This design was run with modified .lib files in place of the original ASAP7 PDK's. Gate delays, capacitances and power were changed (see the excerpt below), so these are not the results of the original ASAP7. The PDK's .lef, .gds and wire RC files are unchanged.

===== src/rtl/psg_sn_core.sv =====
// SN76489-compatible sound generator: three square-wave tones, one LFSR noise
// channel, 2 dB-step attenuation, a latch/data byte-write port and a saturating mixer.
module psg_sn_core #(
    parameter int CLOCK_DIV           = 16,
    parameter int FREQ_BITS           = 10,
    parameter int CHANNEL_OUTPUT_BITS = 8,
    parameter int MASTER_OUTPUT_BITS  = 8,
    parameter int LFSR_BITS           = 15,
    parameter int WHITE_TAP           = 1,
    parameter int BUSY_CYCLES         = 4
) (
    input  logic                          clk,
    input  logic                          rst_n,
    input  logic [7:0]                    data_in,
    input  logic                          we,
    output logic                          ready,
    output logic [MASTER_OUTPUT_BITS-1:0] audio_out,
    output logic                          tick
);

    localparam int PRE_W  = (CLOCK_DIV > 1) ? $clog2(CLOCK_DIV) : 1;
    localparam int BUSY_W = $clog2(BUSY_CYCLES + 1);
    localparam int SUM_W  = CHANNEL_OUTPUT_BITS + 2;

    localparam logic [LFSR_BITS-1:0] LFSR_SEED = {1'b1, {(LFSR_BITS-1){1'b0}}};
    localparam logic [PRE_W-1:0]     PRE_LAST  = PRE_W'(CLOCK_DIV - 1);
    localparam logic [FREQ_BITS-1:0] ONE       = FREQ_BITS'(1);
    localparam logic [SUM_W-1:0]     SAT_LIMIT = SUM_W'((1 << CHANNEL_OUTPUT_BITS) - 1);

    function automatic logic [FREQ_BITS-1:0] reload_of(input logic [FREQ_BITS-1:0] period);
        return (period <= ONE) ? '0 : period - ONE;
    endfunction

    function automatic logic [FREQ_BITS-1:0] noise_period(input logic [1:0]           rate,
                                                          input logic [FREQ_BITS-1:0] tone2);
        logic [FREQ_BITS-1:0] p;
        case (rate)
            2'd0:    p = FREQ_BITS'(16);
            2'd1:    p = FREQ_BITS'(32);
            2'd2:    p = FREQ_BITS'(64);
            default: p = tone2;
        endcase
        return p;
    endfunction

    function automatic logic [7:0] attn_table(input logic [3:0] a);
        logic [7:0] v;
        case (a)
            4'd0:    v = 8'd255;
            4'd1:    v = 8'd203;
            4'd2:    v = 8'd161;
            4'd3:    v = 8'd128;
            4'd4:    v = 8'd102;
            4'd5:    v = 8'd81;
            4'd6:    v = 8'd64;
            4'd7:    v = 8'd51;
            4'd8:    v = 8'd40;
            4'd9:    v = 8'd32;
            4'd10:   v = 8'd25;
            4'd11:   v = 8'd20;
            4'd12:   v = 8'd16;
            4'd13:   v = 8'd13;
            4'd14:   v = 8'd10;
            default: v = 8'd0;
        endcase
        return v;
    endfunction

    logic [PRE_W-1:0]     pre_cnt;
    logic [BUSY_W-1:0]    busy_cnt;
    logic                 accept;

    logic [FREQ_BITS-1:0] freq     [3];
    logic [FREQ_BITS-1:0] freq_nxt [3];
    logic [3:0]           attn     [4];
    logic [3:0]           attn_nxt [4];
    logic [2:0]           noise_ctrl, noise_ctrl_nxt;
    logic [2:0]           latched_reg, latched_nxt;
    logic                 noise_write;

    logic [FREQ_BITS-1:0] tone_cnt [3];
    logic [2:0]           tone_out;

    logic [FREQ_BITS-1:0] noise_cnt;
    logic [FREQ_BITS-1:0] per_old, per_new;
    logic                 noise_run, noise_tog, noise_shift;
    logic [LFSR_BITS-1:0] lfsr;
    logic                 feedback;

    logic [3:0]                     ch_on;
    logic [CHANNEL_OUTPUT_BITS-1:0] vol [4];
    logic [SUM_W-1:0]               sum;

    assign tick = (pre_cnt == PRE_LAST);

    always_ff @(posedge clk or negedge rst_n) begin
        if (!rst_n) begin
            pre_cnt <= '0;
        end else if (tick) begin
            pre_cnt <= '0;
        end else begin
            pre_cnt <= pre_cnt + PRE_W'(1);
        end
    end

    assign ready  = (busy_cnt == '0);
    assign accept = we && ready;

    always_ff @(posedge clk or negedge rst_n) begin
        if (!rst_n) begin
            busy_cnt <= '0;
        end else if (accept) begin
            busy_cnt <= BUSY_W'(BUSY_CYCLES);
        end else if (!ready) begin
            busy_cnt <= busy_cnt - BUSY_W'(1);
        end
    end

    // Byte decode: latch bytes retarget and load the low nibble, data bytes use the stored target.
    always_comb begin
        freq_nxt       = freq;
        attn_nxt       = attn;
        noise_ctrl_nxt = noise_ctrl;
        latched_nxt    = latched_reg;
        noise_write    = 1'b0;
        if (accept) begin
            if (data_in[7]) begin
                latched_nxt = data_in[6:4];
                if (data_in[4]) begin
                    attn_nxt[data_in[6:5]] = data_in[3:0];
                end else if (data_in[6:5] != 2'd3) begin
                    freq_nxt[data_in[6:5]][3:0] = data_in[3:0];
                end else begin
                    noise_ctrl_nxt = data_in[2:0];
                    noise_write    = 1'b1;
                end
            end else begin
                if (latched_reg[0]) begin
                    attn_nxt[latched_reg[2:1]] = data_in[3:0];
                end else if (latched_reg[2:1] != 2'd3) begin
                    freq_nxt[latched_reg[2:1]][FREQ_BITS-1:4] = data_in[5:0];
                end else begin
                    noise_ctrl_nxt = data_in[2:0];
                    noise_write    = 1'b1;
                end
            end
        end
    end

    always_ff @(posedge clk or negedge rst_n) begin
        if (!rst_n) begin
            for (int i = 0; i < 3; i++) freq[i] <= '0;
            for (int i = 0; i < 4; i++) attn[i] <= 4'hF;
            noise_ctrl  <= '0;
            latched_reg <= '0;
        end else begin
            for (int i = 0; i < 3; i++) freq[i] <= freq_nxt[i];
            for (int i = 0; i < 4; i++) attn[i] <= attn_nxt[i];
            noise_ctrl  <= noise_ctrl_nxt;
            latched_reg <= latched_nxt;
        end
    end

    // Run/stop and step decisions use the current period; reloads pick up a same-cycle write.
    always_ff @(posedge clk or negedge rst_n) begin
        if (!rst_n) begin
            for (int i = 0; i < 3; i++) tone_cnt[i] <= '0;
            tone_out <= 3'b111;
        end else if (tick) begin
            for (int i = 0; i < 3; i++) begin
                if (freq[i] <= ONE) begin
                    tone_out[i] <= 1'b1;
                    tone_cnt[i] <= '0;
                end else if (tone_cnt[i] == '0) begin
                    tone_out[i] <= ~tone_out[i];
                    tone_cnt[i] <= reload_of(freq_nxt[i]);
                end else begin
                    tone_cnt[i] <= tone_cnt[i] - ONE;
                end
            end
        end
    end

    assign per_old     = noise_period(noise_ctrl[1:0], freq[2]);
    assign per_new     = noise_period(noise_ctrl_nxt[1:0], freq_nxt[2]);
    assign noise_run   = (per_old > ONE);
    assign noise_shift = tick && noise_run && (noise_cnt == '0) && !noise_tog;

    always_ff @(posedge clk or negedge rst_n) begin
        if (!rst_n) begin
            noise_cnt <= '0;
            noise_tog <= 1'b0;
        end else if (tick) begin
            if (!noise_run) begin
                noise_cnt <= '0;
            end else if (noise_cnt == '0) begin
                noise_tog <= ~noise_tog;
                noise_cnt <= reload_of(per_new);
            end else begin
                noise_cnt <= noise_cnt - ONE;
            end
        end
    end

    assign feedback = noise_ctrl[2] ? (lfsr[0] ^ lfsr[WHITE_TAP]) : lfsr[0];

    // A noise-control write reseeds, and an all-zero register could never recover by shifting.
    always_ff @(posedge clk or negedge rst_n) begin
        if (!rst_n) begin
            lfsr <= LFSR_SEED;
        end else if (noise_write || (lfsr == '0)) begin
            lfsr <= LFSR_SEED;
        end else if (noise_shift) begin
            lfsr <= {feedback, lfsr[LFSR_BITS-1:1]};
        end
    end

    assign ch_on = {lfsr[0], tone_out};

    always_comb begin
        logic [7:0] scaled;
        scaled = '0;
        for (int i = 0; i < 4; i++) begin
            scaled = attn_table(attn[i]) >> (8 - CHANNEL_OUTPUT_BITS);
            vol[i] = ch_on[i] ? scaled[CHANNEL_OUTPUT_BITS-1:0] : '0;
        end
    end

    assign sum = SUM_W'(vol[0]) + SUM_W'(vol[1]) + SUM_W'(vol[2]) + SUM_W'(vol[3]);

    always_ff @(posedge clk or negedge rst_n) begin
        if (!rst_n) begin
            audio_out <= '0;
        end else if (sum > SAT_LIMIT) begin
            audio_out <= '1;
        end else begin
            audio_out <= sum[CHANNEL_OUTPUT_BITS-1 -: MASTER_OUTPUT_BITS];
        end
    end

endmodule


===== config.mk =====
export PLATFORM = asap7
export DESIGN_NAME = psg_sn_core
export DESIGN_NICKNAME = d
export VERILOG_FILES = /design/src/rtl/psg_sn_core.sv
export SDC_FILE = /design/constraint.sdc
export NUM_CORES = 1
export LEC_CHECK = 0
export ABC_AREA = 0
export BC_NLDM_LIB_FILES = /design/modified/asap7sc7p5t_AO_RVT_FF_nldm_211120.lib /design/modified/asap7sc7p5t_INVBUF_RVT_FF_nldm_220122.lib /design/modified/asap7sc7p5t_OA_RVT_FF_nldm_211120.lib /design/modified/asap7sc7p5t_SIMPLE_RVT_FF_nldm_211120.lib /design/modified/asap7sc7p5t_SEQ_RVT_FF_nldm_220123.lib
export CAP_MARGIN = 20
export CORE_MARGIN = 2
export CORE_UTILIZATION = 69
export CORNER = BC
export DETAILED_ROUTE_END_ITERATION = 8
export DONT_BUFFER_PORTS = 1
export GPL_ROUTABILITY_DRIVEN = 0
export GPL_TIMING_DRIVEN = 0
export PLACE_DENSITY_LB_ADDON = 0.08
export SYNTH_ARGS = -nofsm -noshare
export SYNTH_HDL_FRONTEND = slang
export SYNTH_SLANG_ARGS = --single-unit

===== constraint.sdc =====
# times in ps, capacitances in fF
create_clock -name clk -period 530 [get_ports clk]
set_input_delay 79.5 -clock clk [delete_from_list [all_inputs] [get_ports clk]]
set_output_delay 79.5 -clock clk [all_outputs]
set_load 1 [all_outputs]

===== asap7_excerpts/config.mk =====
# Some lines of asap7/config.mk
# A value set with ?= is a default, which the design's own settings replace.
export DONT_USE_CELLS          = *x1p*_ASAP7* *xp*_ASAP7*
export DONT_USE_CELLS          += SDF* ICG*
export IO_PLACER_H             ?= M4
export IO_PLACER_V             ?= M5
export PLACE_DENSITY ?= 0.60
export MIN_ROUTING_LAYER       ?= M2
export MIN_CLK_ROUTING_LAYER   ?= M4
export MAX_ROUTING_LAYER       ?= M7

===== asap7_excerpts/tech.lef =====
# Some lines of asap7/lef/asap7_tech_1x_201209.lef
LAYER M2
  TYPE ROUTING ;
  DIRECTION HORIZONTAL ;
  WIDTH 0.018 ;
  PITCH 0.045 0.036 ;
END M2
LAYER M3
  TYPE ROUTING ;
  DIRECTION VERTICAL ;
  PITCH 0.036 ;
  WIDTH 0.018 ;
END M3
LAYER M4
  TYPE ROUTING ;
  DIRECTION HORIZONTAL ;
  PITCH 0.048 ;
  WIDTH 0.024 ;
END M4
LAYER M5
  TYPE ROUTING ;
  DIRECTION VERTICAL ;
  PITCH 0.048 ;
  WIDTH 0.024 ;
END M5
LAYER M6
  TYPE ROUTING ;
  DIRECTION HORIZONTAL ;
  PITCH 0.064 ;
  WIDTH 0.032 ;
END M6
LAYER M7
  TYPE ROUTING ;
  DIRECTION VERTICAL ;
  PITCH 0.064 ;
  WIDTH 0.032 ;
  TYPE ROUTING ;
  DIRECTION VERTICAL ;
END M7
# Some lines of asap7/lef/asap7sc7p5t_28_R_1x_220121a.lef
SITE asap7sc7p5t
  CLASS CORE ;
  SIZE 0.054 BY 0.270 ;
END asap7sc7p5t

===== asap7_excerpts/setRC.tcl =====
# Some lines of asap7/setRC.tcl
# kohm/um and fF/um, for estimates until the routed wires are extracted.
set_layer_rc -layer M2 -resistance 4.62311E-02 -capacitance 1.84542E-01
set_layer_rc -layer M3 -resistance 3.63251E-02 -capacitance 1.53955E-01
set_layer_rc -layer M4 -resistance 2.03083E-02 -capacitance 1.89434E-01
set_layer_rc -layer M5 -resistance 1.93005E-02 -capacitance 1.71593E-01
set_layer_rc -layer M6 -resistance 1.18619E-02 -capacitance 1.76146E-01
set_layer_rc -layer M7 -resistance 1.25311E-02 -capacitance 1.47030E-01
set_wire_rc -signal -resistance 3.23151E-02 -capacitance 1.73323E-01
set_wire_rc -clock -resistance 5.13971E-02 -capacitance 1.44549E-01

===== asap7_excerpts/modified/cells.lib =====
/* modified .lib (not the original values) */
/* An excerpt, not the whole library; the values are the modified ones that the flow read. Cells:
   for some kinds of gate, the type with the most total area after synthesis of the first run. Some
   cells of the worst setup path after synthesis of the first run are included. Delay tables are
   given for some arcs of that path, cut to the rows and columns near its slews and loads. Of an
   arc's conditions, only those that set its delay on the path are kept. Further tables are
   examples, with their first few index points only. Units and nominal conditions, the same in each
   file, are given once. Other cells, attributes and tables are omitted. */
/* /design/modified/asap7sc7p5t_AO_RVT_FF_nldm_211120.lib (modified) */
library (asap7sc7p5t_AO_RVT_FF_nldm_211120) {
  delay_model : table_lookup;
  capacitive_load_unit (1,ff);
  leakage_power_unit : "1pW";
  time_unit : "1ps";
  voltage_unit : "1V";
  nom_voltage : 0.77;
  lu_table_template (delay_template_7x7_x1) {
    variable_1 : input_net_transition;
    variable_2 : total_output_net_capacitance;
  }
  power_lut_template (power_template_7x7_x1) {
    variable_1 : input_transition_time;
    variable_2 : total_output_net_capacitance;
  }
  cell (AO21x1_ASAP7_75t_R) {
    area : 0.08748;
    leakage_power () {
      value : 41.0076;
    }
    pin (Y) {
      direction : output;
      function : "(A1 * A2) + (B)";
      internal_power () {
        related_pin : "B";
        when : "(!A1 * !A2)";
        rise_power (power_template_7x7_x1) {
          index_1 ("5, 10, 20");
          index_2 ("0.72, 1.44, 2.88");
          values ( \
            "0.165669, 0.173463, 0.180222", \
            "0.157714, 0.164127, 0.171123", \
            "0.153056, 0.15887, 0.166258" \
          );
        }
      }
    }
    pin (A1) {
      direction : input;
      capacitance : 0.533207;
    }
    pin (A2) {
      direction : input;
      capacitance : 0.545389;
    }
    pin (B) {
      direction : input;
      capacitance : 0.545638;
    }
  }
  cell (AO221x1_ASAP7_75t_R) {
    area : 0.1458;
    pin (Y) {
      direction : output;
      function : "(A1 * A2) + (B1 * B2) + (C)";
      timing () {
        related_pin : "B1";
        timing_sense : positive_unate;
        timing_type : combinational;
        when : "(A1 * !A2 * B2 * !C)";
        cell_fall (delay_template_7x7_x1) {
          index_1 ("10, 20");
          index_2 ("0.72, 1.44");
          values ( \
            "13.92, 15.6823", \
            "15.8583, 17.606" \
          );
        }
      }
    }
    pin (A1) {
      direction : input;
      capacitance : 0.450982;
    }
    pin (A2) {
      direction : input;
      capacitance : 0.421582;
    }
    pin (B1) {
      direction : input;
      capacitance : 0.490574;
    }
    pin (B2) {
      direction : input;
      capacitance : 0.462324;
    }
    pin (C) {
      direction : input;
      capacitance : 0.459594;
    }
  }
}
/* /design/modified/asap7sc7p5t_INVBUF_RVT_FF_nldm_220122.lib (modified) */
library (asap7sc7p5t_INVBUF_RVT_FF_nldm_211120) {
  lu_table_template (delay_template_7x7_x1) {
    variable_1 : input_net_transition;
    variable_2 : total_output_net_capacitance;
  }
  cell (BUFx2_ASAP7_75t_R) {
    area : 0.0729;
    leakage_power () {
      value : 60.0152;
    }
    pin (Y) {
      direction : output;
      function : "A";
      timing () {
        related_pin : "A";
        timing_sense : positive_unate;
        timing_type : combinational;
        cell_fall (delay_template_7x7_x1) {
          index_1 ("10, 20");
          index_2 ("5.76, 11.52");
          values ( \
            "18.2972, 24.3349", \
            "21.0264, 27.0274" \
          );
        }
      }
    }
    pin (A) {
      direction : input;
      capacitance : 0.525108;
    }
  }
  cell (INVx1_ASAP7_75t_R) {
    area : 0.04374;
    leakage_power () {
      value : 24.7883;
    }
    pin (Y) {
      direction : output;
      function : "!A";
      timing () {
        related_pin : "A";
        timing_sense : negative_unate;
        timing_type : combinational;
        cell_rise (delay_template_7x7_x1) {
          index_1 ("5, 10, 20, 40, 80");
          index_2 ("1.44, 2.88, 5.76");
          values ( \
            "6.60815, 10.1729, 17.2039", \
            "8.15834, 11.707, 18.7747", \
            "10.7458, 14.9491, 22.0204", \
            "14.3092, 19.9399, 28.466", \
            "19.3349, 26.8407, 38.3191" \
          );
        }
      }
    }
    pin (A) {
      direction : input;
      capacitance : 0.676879;
    }
  }
}
/* /design/modified/asap7sc7p5t_OA_RVT_FF_nldm_211120.lib (modified) */
library (asap7sc7p5t_OA_RVT_FF_nldm_211120) {
  lu_table_template (delay_template_7x7_x1) {
    variable_1 : input_net_transition;
    variable_2 : total_output_net_capacitance;
  }
  cell (OA211x2_ASAP7_75t_R) {
    area : 0.11664;
    pin (Y) {
      direction : output;
      function : "(A1 * B * C) + (A2 * B * C)";
      timing () {
        related_pin : "B";
        timing_sense : positive_unate;
        timing_type : combinational;
        when : "(A1 * A2 * C)";
        cell_fall (delay_template_7x7_x1) {
          index_1 ("5, 10, 20, 40");
          index_2 ("1.44, 2.88, 5.76");
          values ( \
            "24.2924, 27.0273, 31.3718", \
            "25.7968, 28.5286, 32.883", \
            "28.7681, 31.5038, 35.8599", \
            "35.3802, 38.0852, 42.4361" \
          );
        }
      }
    }
    pin (A1) {
      direction : input;
      capacitance : 0.427521;
    }
    pin (A2) {
      direction : input;
      capacitance : 0.450631;
    }
    pin (B) {
      direction : input;
      capacitance : 0.345243;
    }
    pin (C) {
      direction : input;
      capacitance : 0.353336;
    }
  }
  cell (OA21x2_ASAP7_75t_R) {
    area : 0.10206;
    leakage_power () {
      value : 56.8286;
    }
    pin (Y) {
      direction : output;
      function : "(A1 * B) + (A2 * B)";
    }
    pin (A1) {
      direction : input;
      capacitance : 0.488502;
    }
    pin (A2) {
      direction : input;
      capacitance : 0.512307;
    }
    pin (B) {
      direction : input;
      capacitance : 0.502694;
    }
  }
}
/* /design/modified/asap7sc7p5t_SIMPLE_RVT_FF_nldm_211120.lib (modified) */
library (asap7sc7p5t_SIMPLE_RVT_FF_nldm_250407) {
  lu_table_template (delay_template_7x7) {
    variable_1 : input_net_transition;
    variable_2 : total_output_net_capacitance;
  }
  power_lut_template (power_template_7x7) {
    variable_1 : input_transition_time;
    variable_2 : total_output_net_capacitance;
  }
  cell (AND2x2_ASAP7_75t_R) {
    area : 0.08748;
    cell_leakage_power : 81.3367;
    leakage_power () {
      value : 81.3367;
    }
    pin (Y) {
      direction : output;
      function : "(A * B)";
    }
    pin (A) {
      direction : input;
      capacitance : 0.51463;
    }
    pin (B) {
      direction : input;
      capacitance : 0.52508;
    }
  }
  cell (AND4x1_ASAP7_75t_R) {
    area : 0.10206;
    pin (Y) {
      direction : output;
      function : "(A * B * C * D)";
      timing () {
        related_pin : "B";
        timing_sense : positive_unate;
        timing_type : combinational;
        cell_fall (delay_template_7x7) {
          index_1 ("5, 10");
          index_2 ("1.44, 2.88, 5.76");
          values ( \
            "10.0731, 12.8046, 18.0597", \
            "11.3808, 14.1226, 19.3835" \
          );
        }
      }
    }
    pin (A) {
      direction : input;
      capacitance : 0.598407;
    }
    pin (B) {
      direction : input;
      capacitance : 0.558612;
    }
    pin (C) {
      direction : input;
      capacitance : 0.557021;
    }
    pin (D) {
      direction : input;
      capacitance : 0.573351;
    }
  }
  cell (FAx1_ASAP7_75t_R) {
    area : 0.20412;
    cell_leakage_power : 65.4435;
    leakage_power () {
      value : 65.4435;
    }
    pin (CON) {
      direction : output;
      function : "(!A * !B) + (!A * !CI) + (!B * !CI)";
    }
    pin (SN) {
      direction : output;
      function : "(A * B * !CI) + (A * !B * CI) + (!A * B * CI) + (!A * !B * !CI)";
      timing () {
        related_pin : "B";
        timing_sense : non_unate;
        timing_type : combinational;
        cell_rise (delay_template_7x7) {
          index_1 ("5, 10, 20");
          index_2 ("1.44, 2.88");
          values ( \
            "24.478, 37.3375", \
            "25.5192, 38.4075", \
            "27.6555, 40.596" \
          );
        }
      }
    }
    pin (A) {
      direction : input;
      capacitance : 1.65506;
    }
    pin (B) {
      direction : input;
      capacitance : 1.816;
    }
    pin (CI) {
      direction : input;
      capacitance : 1.33754;
    }
  }
  cell (NAND2x1_ASAP7_75t_R) {
    area : 0.08748;
    cell_leakage_power : 63.5298;
    leakage_power () {
      value : 63.5298;
    }
    pin (Y) {
      direction : output;
      function : "(!A) + (!B)";
      timing () {
        related_pin : "B";
        timing_sense : negative_unate;
        timing_type : combinational;
        cell_fall (delay_template_7x7) {
          index_1 ("10, 20, 40");
          index_2 ("0.72, 1.44");
          values ( \
            "5.09597, 6.59842", \
            "6.17171, 8.16611", \
            "7.39136, 10.0679" \
          );
        }
      }
      internal_power () {
        related_pin : "B";
        rise_power (power_template_7x7) {
          index_1 ("5, 10");
          index_2 ("0.72, 1.44, 2.88");
          values ( \
            "0.183884, 0.201045, 0.216747", \
            "0.167713, 0.182602, 0.19992" \
          );
        }
      }
    }
    pin (A) {
      direction : input;
      capacitance : 1.20846;
    }
    pin (B) {
      direction : input;
      capacitance : 1.21022;
    }
  }
  cell (NOR2x1_ASAP7_75t_R) {
    area : 0.08748;
    cell_leakage_power : 20.6428;
    leakage_power () {
      value : 20.6428;
    }
    pin (Y) {
      direction : output;
      function : "(!A * !B)";
      timing () {
        related_pin : "A";
        timing_sense : negative_unate;
        timing_type : combinational;
        cell_fall (delay_template_7x7) {
          index_1 ("10, 20, 40");
          index_2 ("0.72, 1.44");
          values ( \
            "9.49154, 11.5098", \
            "12.0607, 14.6191", \
            "15.525, 18.8918" \
          );
        }
      }
    }
    pin (A) {
      direction : input;
      capacitance : 0.882446;
    }
    pin (B) {
      direction : input;
      capacitance : 0.894394;
    }
  }
  cell (OR3x1_ASAP7_75t_R) {
    area : 0.08748;
    cell_leakage_power : 34.9472;
    leakage_power () {
      value : 34.9472;
    }
    pin (Y) {
      direction : output;
      function : "(A) + (B) + (C)";
      timing () {
        related_pin : "C";
        timing_sense : positive_unate;
        timing_type : combinational;
        cell_fall (delay_template_7x7) {
          index_1 ("5, 10");
          index_2 ("0.72, 1.44, 2.88");
          values ( \
            "15.4035, 17.4059, 20.7281", \
            "16.0934, 18.0949, 21.4163" \
          );
        }
      }
    }
    pin (A) {
      direction : input;
      capacitance : 0.666769;
    }
    pin (B) {
      direction : input;
      capacitance : 0.625451;
    }
    pin (C) {
      direction : input;
      capacitance : 0.659193;
    }
  }
  cell (TIEHIx1_ASAP7_75t_R) {
    area : 0.04374;
    cell_leakage_power : 0.553501;
    leakage_power () {
      value : 0.553501;
    }
    pin (H) {
      direction : output;
      function : "1";
    }
  }
  cell (XNOR2x2_ASAP7_75t_R) {
    area : 0.16038;
    cell_leakage_power : 66.377;
    leakage_power () {
      value : 66.377;
    }
    pin (Y) {
      direction : output;
      function : "(A * B) + (!A * !B)";
      timing () {
        related_pin : "A";
        timing_sense : non_unate;
        timing_type : combinational;
        cell_rise (delay_template_7x7) {
          index_1 ("5, 10");
          index_2 ("1.44, 2.88, 5.76");
          values ( \
            "23.4309, 25.9931, 30.5931", \
            "24.7365, 27.3048, 31.9001" \
          );
        }
      }
    }
    pin (A) {
      direction : input;
      capacitance : 1.08224;
    }
    pin (B) {
      direction : input;
      capacitance : 1.01434;
    }
  }
}
/* /design/modified/asap7sc7p5t_SEQ_RVT_FF_nldm_220123.lib (modified) */
library (asap7sc7p5t_SEQ_RVT_FF_nldm_220123) {
  lu_table_template (delay_template_7x7) {
    variable_1 : input_net_transition;
    variable_2 : total_output_net_capacitance;
  }
  power_lut_template (passive_power_template_7x1) {
    variable_1 : input_transition_time;
  }
  cell (DFFASRHQNx1_ASAP7_75t_R) {
    area : 0.37908;
    leakage_power () {
      value : 93.4288;
    }
    pin (QN) {
      direction : output;
      function : "IQN";
      timing () {
        related_pin : "CLK";
        timing_sense : non_unate;
        timing_type : rising_edge;
        cell_fall (delay_template_7x7) {
          index_1 ("5, 10");
          index_2 ("0.72, 1.44, 2.88");
          values ( \
            "33.6006, 37.2054, 43.0161", \
            "35.0102, 38.6197, 44.4309" \
          );
        }
      }
    }
    pin (CLK) {
      direction : input;
      capacitance : 0.432711;
      internal_power () {
        when : "(!D * !RESETN * !SETN * !QN)";
        rise_power (passive_power_template_7x1) {
          index_1 ("5, 10, 20");
          values ( \
            "0.35457, 0.34944, 0.34447" \
          );
        }
      }
    }
    pin (D) {
      direction : input;
      capacitance : 0.536149;
    }
    pin (RESETN) {
      direction : input;
      capacitance : 0.690502;
    }
    pin (SETN) {
      direction : input;
      capacitance : 1.00144;
    }
    ff (IQN,IQNN) {
      clear : "!SETN";
      clocked_on : "CLK";
      next_state : "!D";
      preset : "!RESETN";
    }
  }
}

The following results are with the modified .lib, not the original.
# The excerpt's cells in the synthesized netlist of the first run
# synth_cell_usage
cell,n,total_area_um2
DFFASRHQNx1,126,47.764
AO21x1,116,10.148
NAND2x1,73,6.386
INVx1,128,5.599
XNOR2x2,32,5.132
OA21x2,46,4.695
AND2x2,51,4.461
BUFx2,58,4.228
OR3x1,44,3.849
NOR2x1,38,3.324
FAx1,16,3.266
OA211x2,23,2.683
AND4x1,24,2.449
AO221x1,9,1.312
TIEHIx1,1,0.044
other types (29),238,28.241
all cells,1023,133.582

# Worst setup path after synthesis of the first run, arc by arc
# OpenSTA, ideal clock, no wires.
# synth_path_start
path_type,reg-to-reg
launch_clock_arrival_ps,0.0
# synth_arcs
cell,pins,edge_in_out,input_slew_ps,fanout,output_load_fF,arc_delay_ps
DFFASRHQNx1,CLK to QN,rise to fall,0.0,1,0.52,31.2
BUFx2,A to Y,fall to fall,12.0,10,7.60,20.8
INVx1,A to Y,fall to rise,18.9,7,4.08,17.6
NOR2x1,A to Y,rise to fall,25.7,1,0.34,11.6
OA211x2,B to Y,fall to fall,11.8,1,0.55,24.6
AO21x1,B to Y,fall to fall,8.7,1,0.51,10.5
OA21x2,A2 to Y,fall to fall,4.5,1,1.82,16.5
FAx1,B to SN,fall to rise,8.6,1,1.81,28.6
FAx1,B to SN,rise to fall,32.0,5,3.87,54.3
INVx1,A to Y,fall to rise,44.5,2,1.69,15.9
NAND2x1,B to Y,rise to fall,19.4,2,1.36,7.9
AO221x1,B1 to Y,fall to fall,10.7,2,0.84,14.4
OA211x2,B to Y,fall to fall,6.7,2,1.25,24.5
OR4x1,C to Y,fall to fall,10.2,1,0.66,20.0
OR3x1,C to Y,fall to fall,7.7,1,0.55,15.3
AND4x1,B to Y,fall to fall,6.0,8,4.60,16.2
OR2x2,B to Y,fall to fall,19.2,1,0.53,14.8
# synth_capture
arrival_ps,344.6
required_time_ps,525.6
path_slack_ps,180.9

The following results are with the modified .lib, not the original.
==> impl_metrics.csv, run 1 <==
group,metric,value,unit
critical_path,startpoint_type,"register",
critical_path,cp.required,578,ps
critical_path,crit_family,"compound AO/OA/AOI/OAI gates",
sta,setup_ws,147,ps
detailed_routing,routed-wl-m3,1310,µm
die,io_pins,21,
critical_path,critical_path_arrival,431,ps
cells_and_area,syn_to_final_growth,10.4,%
die,core,187,µm²
clock_network,cts_resized,0,
critical_path,slowest_delay,61,ps
die,fp-row-count,50,
synthesis,synth_commonest_cells,"INVx1 (128), DFFASRHQNx1 (126), AO21x1 (116)",
flow_run,maxCapViolations,0,
sta,rsz0062_at_grt,"no",
sta,relSlewSlack,0.264,
placed_design,port_buffers,0,
worst_hold_path,min_path_type,"input pin to asynchronous set/reset pin",
critical_path,crit_buf_inv,3,
critical_path,critical_path.max_fanout,10,
critical_path,path_cells,"BUFx2, INVx1, NOR2x1, OA211x2, AO21x1, OA21x2, FAx1, FAx1, INVx1, NAND2x1, AO221x1, OA211x2, OR4x1, OR3x1, AND4x1, OR2x2",
sta,setup_tns,0,ps
clock_network,hold_buffers,0,
power,power.density,16800,mW/mm²
critical_path,worstRegToRegCells,16,
run_status,status,"completed",
sta,setup_viol,0,
synthesis,synthTopCellsByArea,"DFFASRHQNx1 (36%), AO21x1 (7.6%), NAND2x1 (4.8%)",
sta,period_needed,383,ps
grt,overflow,0,
synthesis,synth_ff_type,"DFFASRHQNx1",
clock_network,cts_buffer_depth,2,
detailed_routing,drt_wl_total,2510,µm
die,chipHeight,17.9,µm
synthesis,netlist-cell-type-count,44,
cells_and_area,n_antenna_cell,0,
detailed_routing,dr_total_vias,9658,
sta,slew_viol_final,0,
die,start_util,0.716,
grt,grt_start_max_net_pins,127,
detailed_routing,first_pass_iters,4,
detailed_routing,drt_iter0_drc,332,
clock_network,post-cts-setup-buffers,0,
placed_design,dp_slack,150,ps
placed_design,dp_hpwl,1890,µm
sta,hold_viol_final,0,
clock_network,clkSinkCount,126,
sta,fmax,2.61,GHz
cells_and_area,fillers,923,
grt,grt_pass1_wl,4150,µm
cells_and_area,largestRegisters,"freq x30, tone_cnt x30, attn x16",
critical_path,r2r_start,"attn[5]",
clock_network,cts_tree,"done",
synthesis,ys_ff_latch,126,
detailed_routing,wl_m4,322,µm
synthesis,yosys_warnings,1,
sta,finalCritPeriodShare,0.723,
grt,grtUsageTotal,0.0963,
synthesis,synth.top_cell.area_share,0.358,
synthesis,yosys.area.top_type,"DFFASRHQNx1",
die,die_area,321,µm²
clock_network,clk_latency,53,ps
synthesis,synth.cell_area,134,µm²
synthesis,ys_seq_area_frac,0.358,
critical_path,ff2ff_setup_slack,147,ps
synthesis,yosysMostFrequentCell,"INVx1",
synthesis,async_flop_share,1.00,
detailed_routing,wl_per_cell,1.96,µm
die,fp.dieW,17.9,µm
cells_and_area,final_nets,1194,
synthesis,synth_cells,1023,
clock_network,tritoncts.num_buffers,17,
synthesis,syn_avg_cell_area,0.131,µm²
grt,first_global_vias,8802,
detailed_routing,drc,0,
power,p_leak,49.1,nW
clock_network,h-tree-depth,4,
sta,worst_pin_slew,235,ps
critical_path,end_kind,"register",
critical_path,critPathSlowestCell,"FAx1",
power,vdd_drop_max,0.00755,V
sta,finClkSkew,4.68,ps
clock_network,clk_pin_slew,9,ps
clock_network,clockRootBuffer,"BUFx4",
detailed_routing,viasPerCell,7.55,
critical_path,crit_type,"register to register",
detailed_routing,wl_m2,840,µm
critical_path,r2r-end,"audio_out[2]",
cells_and_area,drive_gt1_frac,0.263,
detailed_routing,ant_nets,0,
-- layout make-up --
| class | count | area (µm²) | share of cell area |
|---|---|---|---|
| inverters | 129 | 5.67 | 0.0384 |
| well taps | 100 | 2.92 | 0.0198 |
| tie cells | 126 | 5.51 | 0.0374 |
| plain buffers | 67 | 5.39 | 0.0366 |
| clock buffers | 22 | 4.83 | 0.0327 |
| flip-flops and latches | 126 | 47.8 | 0.324 |
| multi-input cells | 700 | 74.7 | 0.506 |
| clock inverters | 10 | 0.744 | 0.00504 |
-- worst reg2reg max path: cells and delay by family, from the launching register on --
kind / cells / stage delay (ps)
AND/OR/NAND/NOR: 6 / 94
adder cells (fa/ha/maj): 2 / 93
AO/OA/AOI/OAI: 5 / 93
flip-flops: 1 / 34
buffers and inverters: 3 / 65
-- layout by cell type, fill, tap and decap left out, types with 9 or more instances in the layout --
master,n
OA211x2,23
NOR2x1,38
DFFASRHQNx1,126
OAI21x1,27
BUFx10,16
AND5x1,9
AO221x1,9
AND2x2,51
OR3x1,44
BUFx2,58
XOR2x2,9
AO32x1,9
AOI22x1,9
TIEHIx1,126
AOI21x1,27
AND4x1,24
XNOR2x2,32
FAx1,16
OA21x2,46
INVx1,128
OR2x2,32
AO21x1,116
AND3x1,47
NAND2x1,73
OAI22x1,13
-- kinds of logic after synthesis --
| family | count (synthesis) | share of synthesized area |
|---|---|---|
| AOI/OAI and AO/OA | 298 | 0.243 |
| xor gates and xnor gates | 45 | 0.0545 |
| adders and majority gates | 21 | 0.0294 |
| buffers and inverters | 196 | 0.0828 |
| DFF | 126 | 0.358 |
| other | 1 | 0.000327 |
| and+or+nand+nor | 336 | 0.233 |
-- how the worst max path moves through the flow --
| stage | to | from | cells past startpoint | slack, ps |
|---|---|---|---|---|
| detailed placement | audio_out[2] | attn[5] | 16 | 150 |
| floorplan | audio_out[2] | attn[5] | 16 | 181 |
| finish | audio_out[2] | attn[5] | 16 | 147 |
| global placement | audio_out[2] | attn[5] | 16 | 157 |
| global route | audio_out[2] | attn[5] | 16 | 132 |
| CTS | audio_out[2] | attn[5] | 16 | 149 |
-- where the power goes --
group	total, mW	leakage (nW)	switching, mW	internal [mW]
clock	0.423	3.60	0.146	0.277
combinational	1.41	38.2	0.650	0.762
sequential	0.637	7.32	0.0837	0.553
total	2.47	49.1	0.880	1.59
-- metal layers --
metal / track usage / vias to the layer above / share of wire
M1: - / 3632 / -
M2: 0.219 / 5272 / 0.33
M3: 0.205 / 712 / 0.52
M4: 0.0261 / 42 / 0.13
M5: 0.0169 / 0 / 0.014
M6: 0 / 0 / 0
M7: 0 / - / 0
-- through the flow --
step | instances | hold WS (ps) | total power, mW | instance area (µm²) | utilization
6_report | 1280 | 11.2 | 2.47 | 148 | 0.791
5_1_grt | 1280 | 10.6 | 2.55 | 148 | 0.791
4_1_cts | 1280 | 12.8 | 2.47 | 148 | 0.791
3_5_place_dp | 1248 | 35.3 | 2.05 | 142 | 0.761
3_3_place_gp | 1248 | 34.2 | 2.03 | 142 | 0.761
2_1_floorplan | 1148 | 32.8 | 1.93 | 139 | -
(Power assumes the default switching activity.)
==> run 2: changes to the inputs <==
--- a/config.mk
+++ b/config.mk
@@ -5,11 +5,11 @@
 export SDC_FILE = /design/constraint.sdc
 export NUM_CORES = 1
 export LEC_CHECK = 0
-export ABC_AREA = 0
+export ABC_AREA = 1
 export BC_NLDM_LIB_FILES = /design/modified/asap7sc7p5t_AO_RVT_FF_nldm_211120.lib /design/modified/asap7sc7p5t_INVBUF_RVT_FF_nldm_220122.lib /design/modified/asap7sc7p5t_OA_RVT_FF_nldm_211120.lib /design/modified/asap7sc7p5t_SIMPLE_RVT_FF_nldm_211120.lib /design/modified/asap7sc7p5t_SEQ_RVT_FF_nldm_220123.lib
 export CAP_MARGIN = 20
 export CORE_MARGIN = 2
-export CORE_UTILIZATION = 69
+export CORE_UTILIZATION = 64
 export CORNER = BC
 export DETAILED_ROUTE_END_ITERATION = 8
 export DONT_BUFFER_PORTS = 1
==> constraint.sdc (replaced) <==
# times in ps, capacitances in fF
create_clock -name clk -period 355 [get_ports clk]
set_input_delay 53.25 -clock clk [delete_from_list [all_inputs] [get_ports clk]]
set_output_delay 53.25 -clock clk [all_outputs]
set_load 1 [all_outputs]
The following results are with the modified .lib, not the original.
==> impl_metrics.csv, run 2 <==
group,metric,value,unit
synthesis,synth_cells,1059,
grt,overflow,0,
sta,setup_ws,11.4,ps
cells_and_area,drive_gt1_frac,0.238,
clock_network,clkSinkCount,126,
detailed_routing,routed-wl-m3,1270,µm
detailed_routing,dr_total_vias,9378,
cells_and_area,syn_to_final_growth,11.5,%
synthesis,netlist-cell-type-count,41,
cells_and_area,final_common_cell,"INVx1",
cells_and_area,n_antenna_cell,0,
synthesis,ys_seq_area_frac,0.356,
detailed_routing,wl_m4,225,µm
detailed_routing,wl_per_cell,1.82,µm
die,chipHeight,18.5,µm
synthesis,synthTopCellsByArea,"DFFASRHQNx1 (36%), AND3x1 (6.2%), AO21x1 (6.1%)",
synthesis,yosys.area.top_type,"DFFASRHQNx1",
synthesis,async_flop_share,1.00,
placed_design,dp_hpwl,1840,µm
sta,finalCritPeriodShare,0.968,
power,p_leak,53.2,nW
detailed_routing,routed.top_layer,"M5",
grt,grtUsageTotal,0.0862,
power,vdd_drop_max,0.00566,V
critical_path,critical_path.max_fanout,8,
detailed_routing,drc,0,
die,die_area,341,µm²
clock_network,h-tree-depth,4,
synthesis,synth.cell_area,134,µm²
cells_and_area,final_cell_mix,"INVx1 (145), DFFASRHQNx1 (126), TIEHIx1 (126), AND3x1 (95), AO21x1 (91)",
detailed_routing,ant_nets,0,
clock_network,clk_pin_slew,10,ps
critical_path,end_kind,"register",
cells_and_area,final_nets,1248,
power,combinationalPowerShare,0.442,
die,fp.dieW,18.5,µm
grt,grt_start_max_net_pins,113,
sta,period_needed,344,ps
clock_network,cts_buffer_depth,2,
power,power_frac_seq,0.309,
synthesis,synth_ff_type,"DFFASRHQNx1",
power,total_power,2.27,mW
placed_design,place_area,143,µm²
critical_path,critical_path_arrival,379,ps
clock_network,tritoncts.num_buffers,17,
critical_path,startpoint_type,"register",
die,io_pins,21,
detailed_routing,wl_m2,885,µm
placed_design,dp_slack,-9.37,ps
synthesis,synth.top_cell.area_share,0.356,
critical_path,r2r-end,"audio_out[2]",
critical_path,cp.required,391,ps
sta,setup_tns,0,ps
detailed_routing,drt_wl_total,2430,µm
sta,hold_viol_final,0,
die,start_util,0.650,
sta,fmax,2.91,GHz
power,swShare,0.369,
synthesis,syn_avg_cell_area,0.127,µm²
power,power.density,15200,mW/mm²
power,internal_power,1.44,mW
grt,first_global_vias,8455,
synthesis,yosys_warnings,1,
cells_and_area,largestRegisters,"freq x30, tone_cnt x30, attn x16",
detailed_routing,drt_iter0_drc,169,
sta,slew_viol_final,21,
power,p_sw,0.839,mW
die,core,206,µm²
detailed_routing,first_pass_iters,6,
grt,grt_pass1_wl,3950,µm
synthesis,yosysMostFrequentCell,"INVx1",
clock_network,cts_tree,"done",
run_status,violations,"slew limit",
sta,setup_viol,0,
sta,worst_pin_slew,330,ps
synthesis,synth_commonest_cells,"INVx1 (153), DFFASRHQNx1 (126), AND3x1 (95)",
sta,finClkSkew,3.97,ps
critical_path,ff2ff_setup_slack,11,ps
critical_path,worstRegToRegCells,20,
cells_and_area,design_area,150,µm²
sta,relSlewSlack,-0.0325,
die,fp-row-count,53,
clock_network,clk_latency,52,ps
power,p_clk_frac,0.248,
synthesis,ys_ff_latch,126,
run_status,status,"finished with violations",
placed_design,port_buffers,0,
flow_run,maxCapViolations,0,
critical_path,r2r_start,"attn[1]",
cells_and_area,final_util,0.725,
detailed_routing,viasPerCell,7.00,
critical_path,crit_type,"register to register",
sta,rsz0062_at_grt,"no",
worst_hold_path,min_path_type,"input pin to asynchronous set/reset pin",
cells_and_area,fillers,1134,
clock_network,clockRootBuffer,"BUFx4",
run 2: cell count changes after synthesis, moves of 16 or more:
cell     previous run  this run
NOR2x1             38        90
AND3x1             47        95
AOI21x1            27        69
OR3x1              44         3
INVx1             128       153
AO21x1            116        93
XNOR2x2            32        11
AND4x1             24         8
run 2: logic make-up (layout without fill, tap and decap cells):
family	Yosys count	count (layout)	synth area share
simple gates	376	376	0.254
compound gates	299	299	0.244
buf+inv	208	258	0.0819
flops	126	126	0.356
xor+xnor	33	33	0.0396
fa+ha+maj	16	16	0.0244
other cells	1	126	0.000326
run 2: worst max path at each step:
stage,startpoint,end,slack [ps],depth (start not counted)
6_report,attn[1],audio_out[2],11,20
5_1_grt,attn[8],audio_out[2],0.3,20
4_1_cts,attn[4],audio_out[2],0.7,23
3_5_place_dp,attn[5],audio_out[2],-9,23
3_3_place_gp,attn[5],audio_out[2],-7,23
2_1_floorplan,attn[5],audio_out[1],9,23
run 2: final cells by class:
cell class | count | area, µm² | area share
clock buffer | 24 | 4.33 | 0.0290
sequential | 126 | 47.8 | 0.319
timing repair buffer | 21 | 1.91 | 0.0128
buffer | 48 | 3.78 | 0.0253
inverter | 157 | 7.13 | 0.0477
tap | 106 | 3.09 | 0.0207
clock inverter | 8 | 0.612 | 0.00409
multi-input combinational | 724 | 75.4 | 0.504
tie | 126 | 5.51 | 0.0369
run 2: routing by layer:
layer,up-vias,track usage
M7,-,0
M6,0,0
M5,0,0.0198
M4,40,0.0207
M3,467,0.182
M2,5232,0.196
M1,3639,-
run 2: critical path, stage by stage (launching register included):
cell and delay (ps):
DFFASRHQNx1 41, BUFx3 15, AND2x4 11, INVx2 4, AO21x1 9, AO21x1 9
OA211x2 23, BUFx2 13, FAx1 24, INVx1 10, FAx1 26, BUFx3 14
XNOR2x2 30, OA211x2 22, AO21x1 13, INVx1 5, AO21x2 12, NAND2x1 6
AOI22x1 8, AOI21x1 16, NAND2x1 12
run 2: power groups by stage:
| stage | sequential, mW | clock, mW | combinational, mW |
|---|---|---|---|
| after floorplan | 0.702 | 0 | 0.864 |
| after global placement | 0.711 | 0 | 0.932 |
| after detailed placement | 0.713 | 0 | 0.937 |
| after CTS | 0.701 | 0.568 | 0.970 |
| after global routing | 0.709 | 0.586 | 1.05 |
| final | 0.704 | 0.565 | 1.01 |
run 2: timing repair:
item / 4_1_cts / 5_1_grt
setup buffers: 6 / 13
pin swaps: 2 / 14
endpoints found under the setup margin: 8 / 8
hold buffers: 2 / 0
hold endpoints to repair: 112 / 0
run 2: metrics by stage:
stage	cells	hold slack (ps)
after floorplan	1184	29.5
after global placement	1290	32.6
after detailed placement	1290	32.6
after CTS	1330	1.70
after global routing	1340	0.810
final	1340	3.07
==> run 3: changes to the inputs <==
--- a/config.mk
+++ b/config.mk
@@ -8,6 +8,7 @@
 export ABC_AREA = 1
 export BC_NLDM_LIB_FILES = /design/modified/asap7sc7p5t_AO_RVT_FF_nldm_211120.lib /design/modified/asap7sc7p5t_INVBUF_RVT_FF_nldm_220122.lib /design/modified/asap7sc7p5t_OA_RVT_FF_nldm_211120.lib /design/modified/asap7sc7p5t_SIMPLE_RVT_FF_nldm_211120.lib /design/modified/asap7sc7p5t_SEQ_RVT_FF_nldm_220123.lib
 export CAP_MARGIN = 20
+export CORE_ASPECT_RATIO = 0.8
 export CORE_MARGIN = 2
 export CORE_UTILIZATION = 64
 export CORNER = BC
The following results are with the modified .lib, not the original.
==> impl_metrics.csv, run 3 (synthesized netlist as in run 2, its figures left out) <==
group,metric,value,unit
cells_and_area,fillers,1070,
worst_hold_path,whs_path_depth,2,
critical_path,critPathSlowestCell,"DFFASRHQNx1",
power,p_clk_frac,0.256,
cells_and_area,final_nets,1246,
critical_path,r2r-end,"audio_out[1]",
worst_hold_path,min_path_type,"input pin to register",
power,vdd_drop_max,0.00632,V
power,power.density,15300,mW/mm²
detailed_routing,ant_nets,0,
critical_path,cp.required,392,ps
grt,overflow,0,
sta,period_needed,344,ps
flow_run,maxCapViolations,0,
critical_path,path_cells,"AND2x2, INVx2, AND3x1, INVx1, AO21x1, OA211x2, FAx1, INVx1, FAx1, INVx1, NAND2x1, FAx1, INVx1, OA211x2, AO21x1, INVx1, AO21x2, NAND2x1, AOI22x1, AOI21x1, NAND2x1",
clock_network,clkSinkCount,126,
sta,setup_tns,0,ps
sta,relSlewSlack,0.336,
critical_path,crit_buf_inv,6,
run_status,status,"completed",
sta,fmax,2.91,GHz
critical_path,critical_path_arrival,380,ps
placed_design,place_area,142,µm²
cells_and_area,design_area,149,µm²
detailed_routing,drt_iter0_drc,281,
die,die_area,342,µm²
detailed_routing,first_pass_iters,6,
die,start_util,0.657,
power,combinationalPowerShare,0.436,
die,chipHeight,16.9,µm
worst_hold_path,whs_endpoint,"freq[29]",
placed_design,port_buffers,0,
clock_network,cts_tree,"done",
critical_path,startpoint_type,"register",
cells_and_area,n_antenna_cell,0,
critical_path,ff2ff_setup_slack,11,ps
sta,hold_viol_final,0,
critical_path,crit_family,"compound AO/OA/AOI/OAI gates",
clock_network,h-tree-depth,4,
critical_path,slowest_delay,47,ps
power,power_frac_seq,0.308,
die,core,204,µm²
placed_design,dp_hpwl,1810,µm
cells_and_area,syn_to_final_growth,11.2,%
cells_and_area,instances_no_fill,1326,
grt,grtUsageTotal,0.0852,
clock_network,clk_latency,52,ps
sta,finClkSkew,3.65,ps
die,fp.dieW,20.2,µm
grt,first_global_vias,8304,
critical_path,end_kind,"register",
critical_path,r2r_start,"attn[5]",
detailed_routing,wl_per_cell,1.81,µm
sta,setup_viol,0,
critical_path,critical_path.max_fanout,8,
detailed_routing,viasPerCell,7.02,
critical_path,crit_type,"register to register",
power,internal_power,1.45,mW
clock_network,clk_pin_slew,10,ps
placed_design,dp.cells,1278,
clock_network,cts_buffer_depth,2,
critical_path,crit_top_cell,"INVx1",
grt,grt_pass1_wl,3910,µm
worst_hold_path,hold_path.startpoint,"data_in[5]",
cells_and_area,final_common_cell,"INVx1",
die,io_pins,21,
detailed_routing,drt_wl_total,2400,µm
power,swShare,0.366,
power,p_sw,0.838,mW
power,p_leak,53.1,nW
clock_network,tritoncts.num_buffers,17,
grt,grt_start_max_net_pins,113,
cells_and_area,largestRegisters,"freq x30, tone_cnt x30, attn x16",
cells_and_area,final_cell_mix,"INVx1 (145), DFFASRHQNx1 (126), TIEHIx1 (126), AND3x1 (95), AO21x1 (92)",
sta,finalCritPeriodShare,0.968,
detailed_routing,dr_total_vias,9306,
sta,worst_pin_slew,213,ps
die,fp-row-count,47,
detailed_routing,drc,0,
sta,slew_viol_final,0,
critical_path,worstRegToRegCells,21,
clock_network,clockRootBuffer,"BUFx4",
cells_and_area,drive_gt1_frac,0.237,
run 3: repair_timing:
item,4_1_cts,5_1_grt
hold buffers,2,0
setup endpoints to repair,8,8
hold endpoints to repair,112,0
pin swaps,3,12
setup buffers,4,12
run 3: worst register-to-register path, delay by kind of cell (launching register included):
kind | cells | stage delay, ps
buffers and inverters | 6 | 51
and+or+nand+nor | 5 | 61
AOI/OAI and AO/OA | 7 | 104
DFF | 1 | 47
adders and majority gates | 3 | 67
run 3: layout make-up:
class / instances / area, µm² / share of cell area
Buffer: 49 / 3.83 / 0.0257
Clock buffer: 24 / 4.58 / 0.0307
Clock inverter: 8 / 0.569 / 0.00381
Inverter: 157 / 7.13 / 0.0478
Multi-Input combinational cell: 724 / 75.4 / 0.505
Sequential cell: 126 / 47.8 / 0.320
Tap cell: 94 / 2.74 / 0.0184
Tie cell: 126 / 5.51 / 0.0369
Timing Repair Buffer: 18 / 1.65 / 0.0110
run 3: layer usage:
metal | GRT usage | wire [µm] | vias up
M7 | 0 | 0 | -
M1 | - | - | 3635
M6 | 0 | 0 | 0
M2 | 0.204 | 891 | 5085
M3 | 0.172 | 1200 | 558
M5 | 0.0168 | 45 | 0
M4 | 0.0222 | 264 | 28
run 3: per-stage QoR:
| step | setup slack [ps] | total power, mW | hold WS, ps | util |
|---|---|---|---|---|
| 3_5_place_dp | -13.1 | 1.65 | 33.4 | 0.697 |
| 5_1_grt | -0.192 | 2.36 | 1.27 | 0.731 |
| 3_3_place_gp | -8.13 | 1.64 | 32.0 | 0.697 |
| 4_1_cts | 1.99 | 2.26 | 2.21 | 0.725 |
| 6_report | 11.2 | 2.29 | 3.62 | 0.731 |
| 2_1_floorplan | 9.10 | 1.57 | 29.5 | - |
run 3: how the worst max path moves through the flow:
stage            start      endpoint  slack [ps]  depth (start not counted)
2_1_floorplan  attn[5]  audio_out[1]           9                         23
3_3_place_gp   attn[5]  audio_out[1]          -8                         23
3_5_place_dp   attn[4]  audio_out[1]         -13                         23
4_1_cts        attn[4]  audio_out[1]           2                         22
5_1_grt        attn[1]  audio_out[0]        -0.2                         22
6_report       attn[5]  audio_out[1]          11                         21
run 3: power groups by stage:
stage	Sequential [mW]	Combinational, mW	Clock (mW)
5_1_grt	0.710	1.04	0.609
6_report	0.704	0.998	0.586
3_3_place_gp	0.711	0.934	0
3_5_place_dp	0.712	0.942	0
2_1_floorplan	0.702	0.864	0
4_1_cts	0.702	0.966	0.591
